===== config.mk =====
export PLATFORM = ihp-sg13g2
export DESIGN_NAME = arb_ctrl_flat
export DESIGN_NICKNAME = d
export VERILOG_FILES = /design/src/rtl/arb_ctrl_if.sv /design/src/rtl/arb_ctrl.sv /design/src/flat_wrapper.sv
export SDC_FILE = /design/constraint.sdc
export NUM_CORES = 1
export LEC_CHECK = 0
export BUFFER_PORTS_ARGS = -buffer_cell sg13g2_buf_4
export CORE_AREA = 35 35 98 101
export DETAILED_ROUTE_END_ITERATION = 7
export DIE_AREA = 0 0 133 136
export PLACE_DENSITY = 0.3
export RECOVER_POWER = 25
export SLEW_MARGIN = 0
export SYNTH_ARGS = -nofsm -noshare
export SYNTH_HDL_FRONTEND = slang
export SYNTH_SLANG_ARGS = --single-unit

===== constraint.sdc =====
create_clock -name i_clk -period 1 [get_ports i_clk]
set_clock_uncertainty 0.05 [all_clocks]
set_input_delay 0.3 -clock i_clk [delete_from_list [all_inputs] [get_ports i_clk]]
set_output_delay 0.3 -clock i_clk [all_outputs]
set_load 0.01 [all_outputs]

===== src/rtl/arb_ctrl_if.sv =====
// ---------------------------------------------------------------------------
// arb_ctrl_if -- request/grant bundle between two bus clients and arb_ctrl.
//
// Signals:
//   i_req0, i_req1 : client bus requests
//   i_ready        : current bus transfer completes this cycle
//   o_grant0/1     : one-hot selection of the next master
//   o_master       : current bus owner (0 = client 0, 1 = client 1)
//   o_state        : arbiter FSM state (IDLE=0, OWN=1, HANDOFF=2)
//   o_starve       : sticky starvation watchdog flag
//
// Modports:
//   master : client / driver side (drives requests and ready)
//   slave  : arbiter side (drives grants and status)
// ---------------------------------------------------------------------------
interface arb_ctrl_if;
  logic       i_req0;
  logic       i_req1;
  logic       i_ready;
  logic       o_grant0;
  logic       o_grant1;
  logic       o_master;
  logic [1:0] o_state;
  logic       o_starve;

  modport master (
    output i_req0, i_req1, i_ready,
    input  o_grant0, o_grant1, o_master, o_state, o_starve
  );

  modport slave (
    input  i_req0, i_req1, i_ready,
    output o_grant0, o_grant1, o_master, o_state, o_starve
  );
endinterface


===== src/rtl/arb_ctrl.sv =====
// ---------------------------------------------------------------------------
// arb_ctrl -- two-client bus arbiter with tenure limit and starvation watchdog.
//
// The arbiter keeps a "next master" select (gsel) that becomes the bus owner
// on the cycle after a completed transfer (i_ready). A master keeps the bus
// for at most TENURE consecutive ready-handovers while the other client is
// waiting. Once a switch has been decided (HANDOFF) it is committed until the
// next i_ready so the grants never glitch.
//
// Parameters:
//   TENURE     : max consecutive handovers kept while the other client waits (1..7)
//   WDOG_LIMIT : wait-cycle count that trips o_starve (2..15)
//
// Ports:
//   i_clk : clock, rising edge
//   i_rst : asynchronous active-high reset
//   bus   : arb_ctrl_if.slave (requests/ready in, grants/master/state/starve out)
//
// Optional feature macro: ARB_STARVE_WDOG_EN
//   defined   -> per-client 4-bit wait counters and sticky o_starve flag
//   undefined -> no wait counters, o_starve tied to 0
// ---------------------------------------------------------------------------
module arb_ctrl #(
  parameter int TENURE     = 4,
  parameter int WDOG_LIMIT = 8
) (
  input  logic       i_clk,
  input  logic       i_rst,
  arb_ctrl_if.slave  bus
);

  typedef enum logic [1:0] {
    ST_IDLE    = 2'd0,
    ST_OWN     = 2'd1,
    ST_HANDOFF = 2'd2
  } state_e;

  localparam logic [2:0] TENURE_C = 3'(TENURE);

  state_e     state_q, state_d;
  logic       gsel_q, gsel_d;
  logic       master_q, master_d;
  logic [2:0] tenure_q, tenure_d;
  logic       req_own_s;
  logic       req_oth_s;

  // Next-select, next-owner, tenure and next-state evaluation.
  always_comb begin
    req_own_s = master_q ? bus.i_req1 : bus.i_req0;
    req_oth_s = master_q ? bus.i_req0 : bus.i_req1;

    // Ownership only moves on a completed transfer.
    if (bus.i_ready) begin
      master_d = gsel_q;
    end else begin
      master_d = master_q;
    end

    if (gsel_q != master_q) begin
      // A pending switch is held until the transfer completes.
      gsel_d = gsel_q;
    end else if ((state_q == ST_IDLE) && bus.i_req0 && bus.i_req1) begin
      // Simultaneous requests from idle go round-robin.
      gsel_d = ~master_q;
    end else if (req_oth_s && (!req_own_s || (tenure_q == TENURE_C))) begin
      gsel_d = ~master_q;
    end else if (req_own_s) begin
      gsel_d = master_q;
    end else if (req_oth_s) begin
      gsel_d = ~master_q;
    end else begin
      gsel_d = gsel_q;
    end

    // Tenure only accumulates while the other client is actually waiting.
    if ((master_d != master_q) || !req_oth_s) begin
      tenure_d = 3'd0;
    end else if (bus.i_ready && (tenure_q < TENURE_C)) begin
      tenure_d = tenure_q + 3'd1;
    end else begin
      tenure_d = tenure_q;
    end

    // State is a function of the values being registered on this same edge.
    if (gsel_d != master_d) begin
      state_d = ST_HANDOFF;
    end else if (bus.i_req0 || bus.i_req1) begin
      state_d = ST_OWN;
    end else begin
      state_d = ST_IDLE;
    end
  end

  // Arbiter state registers.
  always_ff @(posedge i_clk or posedge i_rst) begin
    if (i_rst) begin
      state_q  <= ST_IDLE;
      gsel_q   <= 1'b0;
      master_q <= 1'b0;
      tenure_q <= 3'd0;
    end else begin
      state_q  <= state_d;
      gsel_q   <= gsel_d;
      master_q <= master_d;
      tenure_q <= tenure_d;
    end
  end

  assign bus.o_grant1 = gsel_q;
  assign bus.o_grant0 = ~gsel_q;
  assign bus.o_master = master_q;
  assign bus.o_state  = state_q;

`ifdef ARB_STARVE_WDOG_EN
  localparam logic [3:0] WDOG_C = 4'(WDOG_LIMIT);

  logic [3:0] wait0_q, wait0_d;
  logic [3:0] wait1_q, wait1_d;
  logic       starve_q, starve_d;

  // Saturating 4-bit increment.
  function automatic logic [3:0] sat_inc4(input logic [3:0] val);
    if (val == 4'hF) begin
      return 4'hF;
    end else begin
      return val + 4'd1;
    end
  endfunction

  // Wait counters run while a client requests but is not the owner.
  always_comb begin
    if (bus.i_req0 && (master_q != 1'b0)) begin
      wait0_d = sat_inc4(wait0_q);
    end else begin
      wait0_d = 4'd0;
    end
    if (bus.i_req1 && (master_q != 1'b1)) begin
      wait1_d = sat_inc4(wait1_q);
    end else begin
      wait1_d = 4'd0;
    end
    // Flag is sticky; it trips the cycle after a counter reaches the limit.
    starve_d = starve_q || (wait0_q >= WDOG_C) || (wait1_q >= WDOG_C);
  end

  // Watchdog registers.
  always_ff @(posedge i_clk or posedge i_rst) begin
    if (i_rst) begin
      wait0_q  <= 4'd0;
      wait1_q  <= 4'd0;
      starve_q <= 1'b0;
    end else begin
      wait0_q  <= wait0_d;
      wait1_q  <= wait1_d;
      starve_q <= starve_d;
    end
  end

  assign bus.o_starve = starve_q;
`else
  assign bus.o_starve = 1'b0;
`endif

endmodule

===== src/flat_wrapper.sv =====
// flat-port wrapper written by rule: the top's interface ports become plain ports
module arb_ctrl_flat 
#(
  parameter int TENURE     = 4,
  parameter int WDOG_LIMIT = 8
)
  (i_clk, i_rst, bus_i_req0, bus_i_req1, bus_i_ready, bus_o_grant0, bus_o_grant1, bus_o_master, bus_o_state, bus_o_starve);
  arb_ctrl_if bus_i ();
  input  logic i_clk;
  input  logic i_rst;
  input wire logic [$bits(bus_i.i_req0)-1:0] bus_i_req0;
  input wire logic [$bits(bus_i.i_req1)-1:0] bus_i_req1;
  input wire logic [$bits(bus_i.i_ready)-1:0] bus_i_ready;
  output wire logic [$bits(bus_i.o_grant0)-1:0] bus_o_grant0;
  output wire logic [$bits(bus_i.o_grant1)-1:0] bus_o_grant1;
  output wire logic [$bits(bus_i.o_master)-1:0] bus_o_master;
  output wire logic [$bits(bus_i.o_state)-1:0] bus_o_state;
  output wire logic [$bits(bus_i.o_starve)-1:0] bus_o_starve;
  assign bus_i.i_req0 = bus_i_req0;
  assign bus_i.i_req1 = bus_i_req1;
  assign bus_i.i_ready = bus_i_ready;
  assign bus_o_grant0 = bus_i.o_grant0;
  assign bus_o_grant1 = bus_i.o_grant1;
  assign bus_o_master = bus_i.o_master;
  assign bus_o_state = bus_i.o_state;
  assign bus_o_starve = bus_i.o_starve;
  arb_ctrl #(.TENURE(TENURE), .WDOG_LIMIT(WDOG_LIMIT)) u_core (.i_clk(i_clk), .i_rst(i_rst), .bus(bus_i));
endmodule

=== Word-level counts from Yosys, hierarchy flattened ===
Index checks and enable logic that the tools add are counted.

* Register bits after elaboration: 7
* Bits of input ports: 5
* Output and inout bits: 6
* Logic and storage cells: 35

* Add/subtract/negate cells: 1
* Order comparisons: 1
* Equal/unequal tests: 4
* Muxes and demuxes: 12
* Bitwise logic cells: 2
* Reductions and logical operators: 11

{| class="wikitable"
|+ Operator list
! kind !! number
|-
| 2-to-1 mux 1 bit || 9
|-
| 2-to-1 mux 3 bit || 2
|-
| logical AND 1 bit || 4
|-
| adder 3 x 1 -> 3 bit (second input constant) || 1
|-
| equality test 3 bit (second input constant) || 1
|-
| logical OR 1 bit || 3
|-
| less-than comparator 3 bit (second input constant) || 1
|-
| != test 1 bit || 3
|-
| logical NOT 1 bit || 2
|-
| logical NOT 2 bit || 1
|-
| 2-to-1 mux 2 bit || 1
|-
| inverter 1 bit || 2
|-
| nonzero test 2 bit || 1
|}

=== Depth between registers and ports, before layout ===
Gate-level depths: netlist (run 1).

* Depth after elaboration: 9
* Mapped depth: 4
* Mapped depth without buffers: 4

=== Worst setup path after synthesis (run 1) ===
No wires, ideal clock.

* Path kind: in2reg
* Start: input bus_i_req1
* End: register u_core.gsel_q (netlist: u_core.bus.o_grant1)
* Library setup time: 119 ps
* Arrival time: 747 ps
* Data required time: 831 ps
* Slack: 84 ps
* Stages: 4
* Path buffers: 0
* Path through: nand2_1 > a221oi_1 > mux2_1 > or2_1

* Longest elaborated chain between the ends: 7
* Elaborated cells on any way between the ends: 11
* Classes of those cells: mux (7); reduce/logical (4)

{| class="wikitable"
|+ Ends and longest elaborated chain
! item !! RTL line !! RTL
|-
| from (decl) || flat_wrapper.sv:12 || <nowiki>input wire logic [$bits(bus_i.i_req1)-1:0] bus_i_req1;</nowiki>
|-
| 2-to-1 mux 1 bit || arb_ctrl.sv:49 || <nowiki>req_own_s = master_q ? bus.i_req1 : bus.i_req0;</nowiki>
|-
| logical NOT 1 bit || arb_ctrl.sv:65 || <nowiki>end else if (req_oth_s && (!req_own_s || (tenure_q == TENURE_C))) begin</nowiki>
|-
| logical OR 1 bit || arb_ctrl.sv:65 ||
|-
| logical AND 1 bit || arb_ctrl.sv:65 ||
|-
| 2-to-1 mux 1 bit || arb_ctrl.sv:65 ||
|-
| 2-to-1 mux 1 bit (*) || arb_ctrl.sv:62 || <nowiki>end else if ((state_q == ST_IDLE) && bus.i_req0 && bus.i_req1) begin</nowiki>
|-
| 2-to-1 mux 1 bit (*) || arb_ctrl.sv:59 || <nowiki>if (gsel_q != master_q) begin</nowiki>
|-
| via u_core.gsel_d || arb_ctrl.sv:41 || <nowiki>logic gsel_q, gsel_d;</nowiki>
|-
| to (signal assigned) || arb_ctrl.sv:103 || <nowiki>gsel_q <= gsel_d;</nowiki>
|-
| to (decl) || arb_ctrl.sv:41 ||
|}

The timed path passes the listed nets; every way through them passes the cells marked *.
A chain may end at the register's enable or synchronous reset.

=== Final worst setup path (run 1) ===
* Start: register u_core.gsel_q (netlist: u_core.bus.o_grant1)
* End: output bus_o_grant0

* Longest elaborated chain between the ends: 1

{| class="wikitable"
|+ Ends and longest elaborated chain
! item !! RTL line !! RTL
|-
| inverter 1 bit || arb_ctrl.sv:110 || <nowiki>assign bus.o_grant0 = ~gsel_q;</nowiki>
|-
| to (decl) || flat_wrapper.sv:14 || <nowiki>output wire logic [$bits(bus_i.o_grant0)-1:0] bus_o_grant0;</nowiki>
|}

No other way between the ends.

==> reports/qor.csv, run 1 <==
stage;metric;value;unit
status;status;complete, no violations;
global_route;grt_max_degree;8;
synth;synth_cell_type_count;20;
route;wl_metal3;740;um
timing;hold_violations;0;
clocking;cts_sinks;7;
timing;period_minus_slack;944;ps
worst_setup_path;start_kind;flip-flop;
worst_setup_path;startpoint;u_core.bus.o_grant1;
placement;place_area;822;um^2
worst_setup_path;required;650;ps
clocking;cts_setup_buffers;0;
job;max_cap_violations;0;
worst_setup_path;critPathKind;reg -> out;
finish;final_cells;59;
floorplanning;die_area;18100;um^2
worst_setup_path;cp_top_family;flip-flops;
synth;netlist_area;670;um^2
global_route;grt_overflow_total;0;
timing;timing.hold.ws;261;ps
power;finalPower;1.02;mW
clocking;root_buffer;buf_2;
route;drt_wl_total;1540;um
worst_setup_path;crit_chain;inv_2 > buf_4;
global_route;grt_use_total;1.22;%
worst_setup_path;crit_fanout;6;
route;wl_metal2;786;um
power;vdd_drop_max;1.45;mV
worst_setup_path;max_stage_delay;260;ps
route;drt_pass1_iterations;2;
clocking;clk_path_buf_depth;2;
power;p_int;735;uW
timing;rsz0062_at_grt;false;
placement;gp_congestion;0.472;
power;p_per_area;1190;nW/um^2
clocking;cts_made_buffers;3;
floorplanning;num_tap_cells;0;
worst_setup_path;crit_slowest_cell;dfrbpq_1;
power;power.switching;282;uW
timing;drv_fanout;0;
finish;layout.cells.most_common;buf_4;
worst_setup_path;path_buf_inv;2;
clocking;insertion_delay;160;ps
floorplanning;ios;11;
route;wl_metal4;13;um
worst_setup_path;ff2ff_path_depth;4;
finish;final_cell_mix;buf_4, inv_1, dfrbpq_1, a21oi_1, buf_1;
hold_path;holdCritPathClass;in -> reg;
synth;yosysSeqAreaShare;51.2;%
synth;synth.ff_latch_count;7;
power;p_clk_share;13.4;%
synth;synth_area_per_cell;15.6;um^2
global_route;grt_pass1_vias;330;
floorplanning;die_x;133;um
timing;setup_slack;55.6;ps
power;leakagePower;186;nW
floorplanning;coreArea;3800;um^2
finish;fillers;277;
hold_path;hold_start;bus_i_req1;
floorplanning;die_h;136;um
power;swShare;27.7;%
route;routed_via_density;5.27;
timing;slew_viol_final;0;
clocking;clkTransAtPathRegs;60;ps
timing;fin_crit_sh;94.4;%
clocking;cts_max_level;1;
placement;pre_cts_ws;-27.9;ps
worst_setup_path;rrSetupSlack;100;ps
synth;syn_nets;48;
route;wl_per_cell;26.1;um
hold_path;min_delay_path_depth;3;
floorplanning;rows;16;
route;dr_total_vias;311;
power;pwr-share-comb;31.9;%
route;final_antenna_net_count;0;
placement;dpl.hpwl;1270;um
global_route;grt_first_pass_wirelength;2220;um
finish;stdcell_area;856;um^2
timing;finalSetupViolations;0;
clocking;cts_tree;done;
timing;max_freq;1.06;GHz
finish;drive_above_1_share;23.7;%
worst_setup_path;critPathArrivalTime;590;ps
worst_setup_path;r2r_end;u_core.bus.o_grant1;
placement;port_buffers;9;
route;drtIter0Drc;13;
timing;timing.slew.headroom;92.0;%
floorplanning;initial_core_util;17.6;%
finish;area_growth_syn_to_layout;27.9;%
synth;synth_cells;43;
placement;dp.cells;55;
synth;ys.warnings.count;1;
finish;antenna_cells;0;
worst_setup_path;timing.rr.start;u_core.bus.o_state[1];
power;seqPwrFrac;54.7;%
route;drc;0;
timing;tightest_slew;202;ps
finish;nNetsFinal;65;
hold_path;holdPathEnd;u_core.bus.o_state[0];
worst_setup_path;critPathCaptureType;output pin;
global_route;antenna_found_initial;0;
synth_stat cells, drive strengths merged:
library cell / number / area, um^2
a22oi: 1 / 10.8
mux2: 1 / 18.1
nor2b: 2 / 18.1
xnor2: 1 / 14.5
inv: 8 / 45.4
nand3: 2 / 18.1
buf: 1 / 7.26
nand2: 2 / 14.5
nand2b: 1 / 9.07
or2: 1 / 9.07
xor2: 2 / 29.0
tielo: 1 / 7.26
nor2: 3 / 25.4
and3: 1 / 12.7
a21oi: 5 / 45.4
a221oi: 1 / 14.5
o21ai: 3 / 27.2
dfrbpq: 7 / 343
registers in the layout, indices dropped and copies added, names as in the netlist:
| name | cells |
|---|---|
| u_core.bus.o_master | 1 |
| u_core.bus.o_grant1 | 1 |
| u_core.bus.o_state | 2 |
| u_core.tenure_q | 3 |
final cells by class:
class	count	area, um^2	share of cell area (%)
clock buffer	3	27.2	3.18
clock inverter	1	5.44	0.636
inverter	8	47.2	5.51
multi-input combinational	26	267	31.1
sequential	7	343	40.0
tie	1	7.26	0.847
timing repair buffer	13	160	18.6
power groups by stage:
stage,clock (mW),combinational (mW),sequential (mW)
after floorplan,0,0.143,0.567
after global placement,0,0.343,0.563
after detailed placement,0,0.335,0.562
after CTS,0.140,0.338,0.558
after global routing,0.152,0.361,0.565
final,0.136,0.324,0.556
per-stage QoR:
| step | utilization (%) | TNS, ps |
|---|---|---|
| finish | 22.5 | 0 |
| global route | 22.5 | 0 |
| CTS | 22.5 | 0 |
| detailed placement | 21.6 | -27.9 |
| global placement | 21.6 | -17.3 |
| floorplan | - | 0 |
cells by family (layout without fill, tap and decap cells):
| logic type | after synthesis | in the layout | share of synthesized area (%) |
|---|---|---|---|
| AO/OA/AOI/OAI | 10 | 10 | 14.6 |
| XOR/XNOR | 3 | 3 | 6.50 |
| buffers and inverters | 9 | 25 | 7.86 |
| flip-flops | 7 | 7 | 51.2 |
| multiplexers | 1 | 1 | 2.71 |
| other | 1 | 1 | 1.08 |
| AND/OR/NAND/NOR | 12 | 12 | 16.0 |
worst max path at each step:
stage	end	slack, ps	cells after the start
2_1_floorplan	u_core.bus.o_grant1	80	4
3_3_place_gp	u_core.bus.o_grant1	-20	5
3_5_place_dp	u_core.bus.o_grant1	-30	5
4_1_cts	bus_o_grant0	40	2
5_1_grt	bus_o_grant0	9	2
6_report	bus_o_grant0	60	2
worst min-delay path, stage by stage:
cell and delay, ps:
buf_4 60, inv_1 30, a21oi_1 50
layer usage:
| layer | share of wire [%] | global-route usage, % |
|---|---|---|
| Metal2 | 51 | 2.92 |
| Metal3 | 48 | 2.07 |
| Metal4 | 0.84 | 0 |
| Metal5 | 0 | 0 |
repair_timing:
action | CTS | global route
resized for setup | 1 | 0
endpoints found under the setup margin | 1 | 0
hold endpoints to repair | 0 | 0
hold buffers | 0 | 0
No activity file was read; power rests on OpenSTA's default activity.
==> inputs of run 2 (changes only) <==
--- a/config.mk
+++ b/config.mk
@@ -7,9 +7,10 @@
 export LEC_CHECK = 0
 export BUFFER_PORTS_ARGS = -buffer_cell sg13g2_buf_4
 export CORE_AREA = 35 35 98 101
+export CTS_CLUSTER_DIAMETER = 200
 export DETAILED_ROUTE_END_ITERATION = 7
 export DIE_AREA = 0 0 133 136
-export PLACE_DENSITY = 0.3
+export PLACE_DENSITY = 0.33
 export RECOVER_POWER = 25
 export SLEW_MARGIN = 0
 export SYNTH_ARGS = -nofsm -noshare
==> reports/qor.csv, run 2 (same netlist as run 1, synthesis figures left out) <==
stage;metric;value;unit;change
power;seqPwrFrac;54.8;%;was 54.7%
floorplanning;die_area;18100;um^2;unchanged
power;finalPower;1.02;mW;about the same
power;swShare;27.2;%;was 27.7%
clocking;root_buffer;buf_2;;unchanged
worst_setup_path;r2r_end;u_core.bus.o_grant1;;unchanged
floorplanning;die_x;133;um;unchanged
job;max_cap_violations;0;;unchanged
route;drc;0;;unchanged
timing;drv_fanout;0;;unchanged
global_route;grt_max_degree;8;;unchanged
route;wl_per_cell;24.2;um;was 26.1 um
power;vdd_drop_max;4.92;mV;was 1.45 mV
worst_setup_path;rrSetupSlack;110;ps;was 100 ps
finish;stdcell_area;871;um^2;was 856 um^2
finish;nNetsFinal;67;;was 65
clocking;cts_setup_buffers;0;;unchanged
floorplanning;die_h;136;um;unchanged
power;p_int;740;uW;was 735 uW
clocking;cts_sinks;7;;unchanged
global_route;grt_first_pass_wirelength;2320;um;was 2220 um
finish;largest_reg_flops;3;;unchanged
worst_setup_path;critPathCaptureType;output pin;;unchanged
placement;pre_cts_ws;-24.6;ps;was -27.9 ps
hold_path;holdCritPathClass;in -> reg;;unchanged
finish;drive_above_1_share;23.0;%;was 23.7%
power;power.switching;276;uW;was 282 uW
worst_setup_path;critPathArrivalTime;580;ps;was 590 ps
floorplanning;coreArea;3800;um^2;unchanged
power;p_per_area;1170;nW/um^2;was 1190 nW/um^2
clocking;clkTransAtPathRegs;60;ps;about the same
timing;max_freq;1.07;GHz;was 1.06 GHz
route;routed_via_density;5.08;;was 5.27
worst_setup_path;start_kind;flip-flop;;unchanged
worst_setup_path;crit_fanout;6;;unchanged
timing;rsz0062_at_grt;false;;unchanged
clocking;clk_path_buf_depth;2;;unchanged
route;drt_pass1_iterations;3;;was 2
worst_setup_path;critPathKind;reg -> out;;unchanged
placement;port_buffers;9;;unchanged
global_route;grt_overflow_total;0;;unchanged
clocking;insertion_delay;160;ps;about the same
route;final_antenna_net_count;0;;unchanged
power;pwr-share-comb;31.8;%;was 31.9%
timing;finalSetupViolations;0;;unchanged
worst_setup_path;timing.rr.start;u_core.tenure_q[1];;was u_core.bus.o_state[1]
floorplanning;ios;11;;unchanged
timing;tightest_slew;210;ps;was 202 ps
finish;area_growth_syn_to_layout;30.1;%;was 27.9%
timing;slew_viol_final;0;;unchanged
clocking;hold_buffers;0;;unchanged
floorplanning;rows;16;;unchanged
route;dr_total_vias;310;;was 311
placement;gp_congestion;0.456;;was 0.472
worst_setup_path;startpoint;u_core.bus.o_grant1;;unchanged
power;p_clk_share;13.3;%;was 13.4%
placement;dp.cells;57;;was 55
route;drtIter0Drc;41;;was 13
placement;place_area;836;um^2;was 822 um^2
timing;hold_violations;0;;unchanged
finish;top_register;u_core.tenure_q;;unchanged
worst_setup_path;crit_end;bus_o_grant0;;unchanged
finish;final_cells;61;;was 59
power;leakagePower;186;nW;about the same
finish;antenna_cells;0;;unchanged
route;drt_wl_total;1480;um;was 1540 um
worst_setup_path;ff2ff_path_depth;4;;unchanged
global_route;grt_use_total;1.27;%;was 1.22%
floorplanning;num_tap_cells;0;;unchanged
clocking;cts_tree;done;;unchanged
worst_setup_path;required;650;ps;about the same
global_route;antenna_found_initial;0;;unchanged
finish;final_cell_mix;inv_1, buf_4, buf_1, dfrbpq_1, a21oi_1;;was buf_4, inv_1, dfrbpq_1, a21oi_1, buf_1
clocking;cts_max_level;1;;unchanged
floorplanning;initial_core_util;17.6;%;unchanged
placement;dpl.hpwl;1200;um;was 1270 um
global_route;grt_pass1_vias;347;;was 330
timing;fin_crit_sh;93.1;%;was 94.4%
clocking;cts_made_buffers;3;;unchanged
timing;timing.slew.headroom;91.6;%;was 92.0%
timing;period_minus_slack;931;ps;was 944 ps
timing;setup_slack;69.5;ps;was 55.6 ps
status;status;complete, no violations;;unchanged
## run 2: what timing repair did
item / 4_1_cts / 5_1_grt
setup endpoints to repair: 0 / 1
resized for setup: 0 / 1
endpoints found under the hold margin: 0 / 0
## run 2: worst min path at each step
stage | start | end | slack [ps] | cells past startpoint
2_1_floorplan | u_core.tenure_q[2] | u_core.tenure_q[2] | 240 | 2
3_3_place_gp | u_core.tenure_q[2] | u_core.tenure_q[2] | 280 | 2
3_5_place_dp | u_core.tenure_q[2] | u_core.tenure_q[2] | 280 | 2
4_1_cts | bus_i_ready | u_core.bus.o_master | 260 | 2
5_1_grt | bus_i_ready | u_core.bus.o_master | 260 | 2
6_report | bus_i_ready | u_core.bus.o_master | 260 | 2
## run 2: per-layer routing
layer	vias up	GRT usage, %	routed length (um)
Metal5	-	0	0
Metal4	0	0	0
Metal3	0	2.21	701
Metal2	130	2.97	778
Metal1	180	-	-
## run 2: worst max-delay path, cell delays in order (launching register included)
cell      delay [ps]
dfrbpq_2         220
inv_1             90
buf_4            120
## run 2: through the flow
step / util, % / TNS, ps / hold slack (ps)
global route: 22.9 / 0 / 265
floorplan: - / 0 / 243
detailed placement: 22.0 / -43.1 / 281
global placement: 22.0 / -138 / 283
CTS: 22.9 / 0 / 255
finish: 22.9 / 0 / 258
## run 2: cell type report
type,count,area (um^2)
fill,279,2930
tie,1,7.26
clock inverter,1,5.44
sequential,7,345
timing repair buffer,15,174
multi-input combinational,26,267
inverter,8,45.4
clock buffer,3,27.2
## run 2: power groups by stage
stage / registers [mW] / logic, mW / clock network, mW
finish: 0.558 / 0.324 / 0.136
global route: 0.567 / 0.368 / 0.151
CTS: 0.556 / 0.339 / 0.141
detailed placement: 0.561 / 0.336 / 0
global placement: 0.561 / 0.342 / 0
floorplan: 0.567 / 0.143 / 0
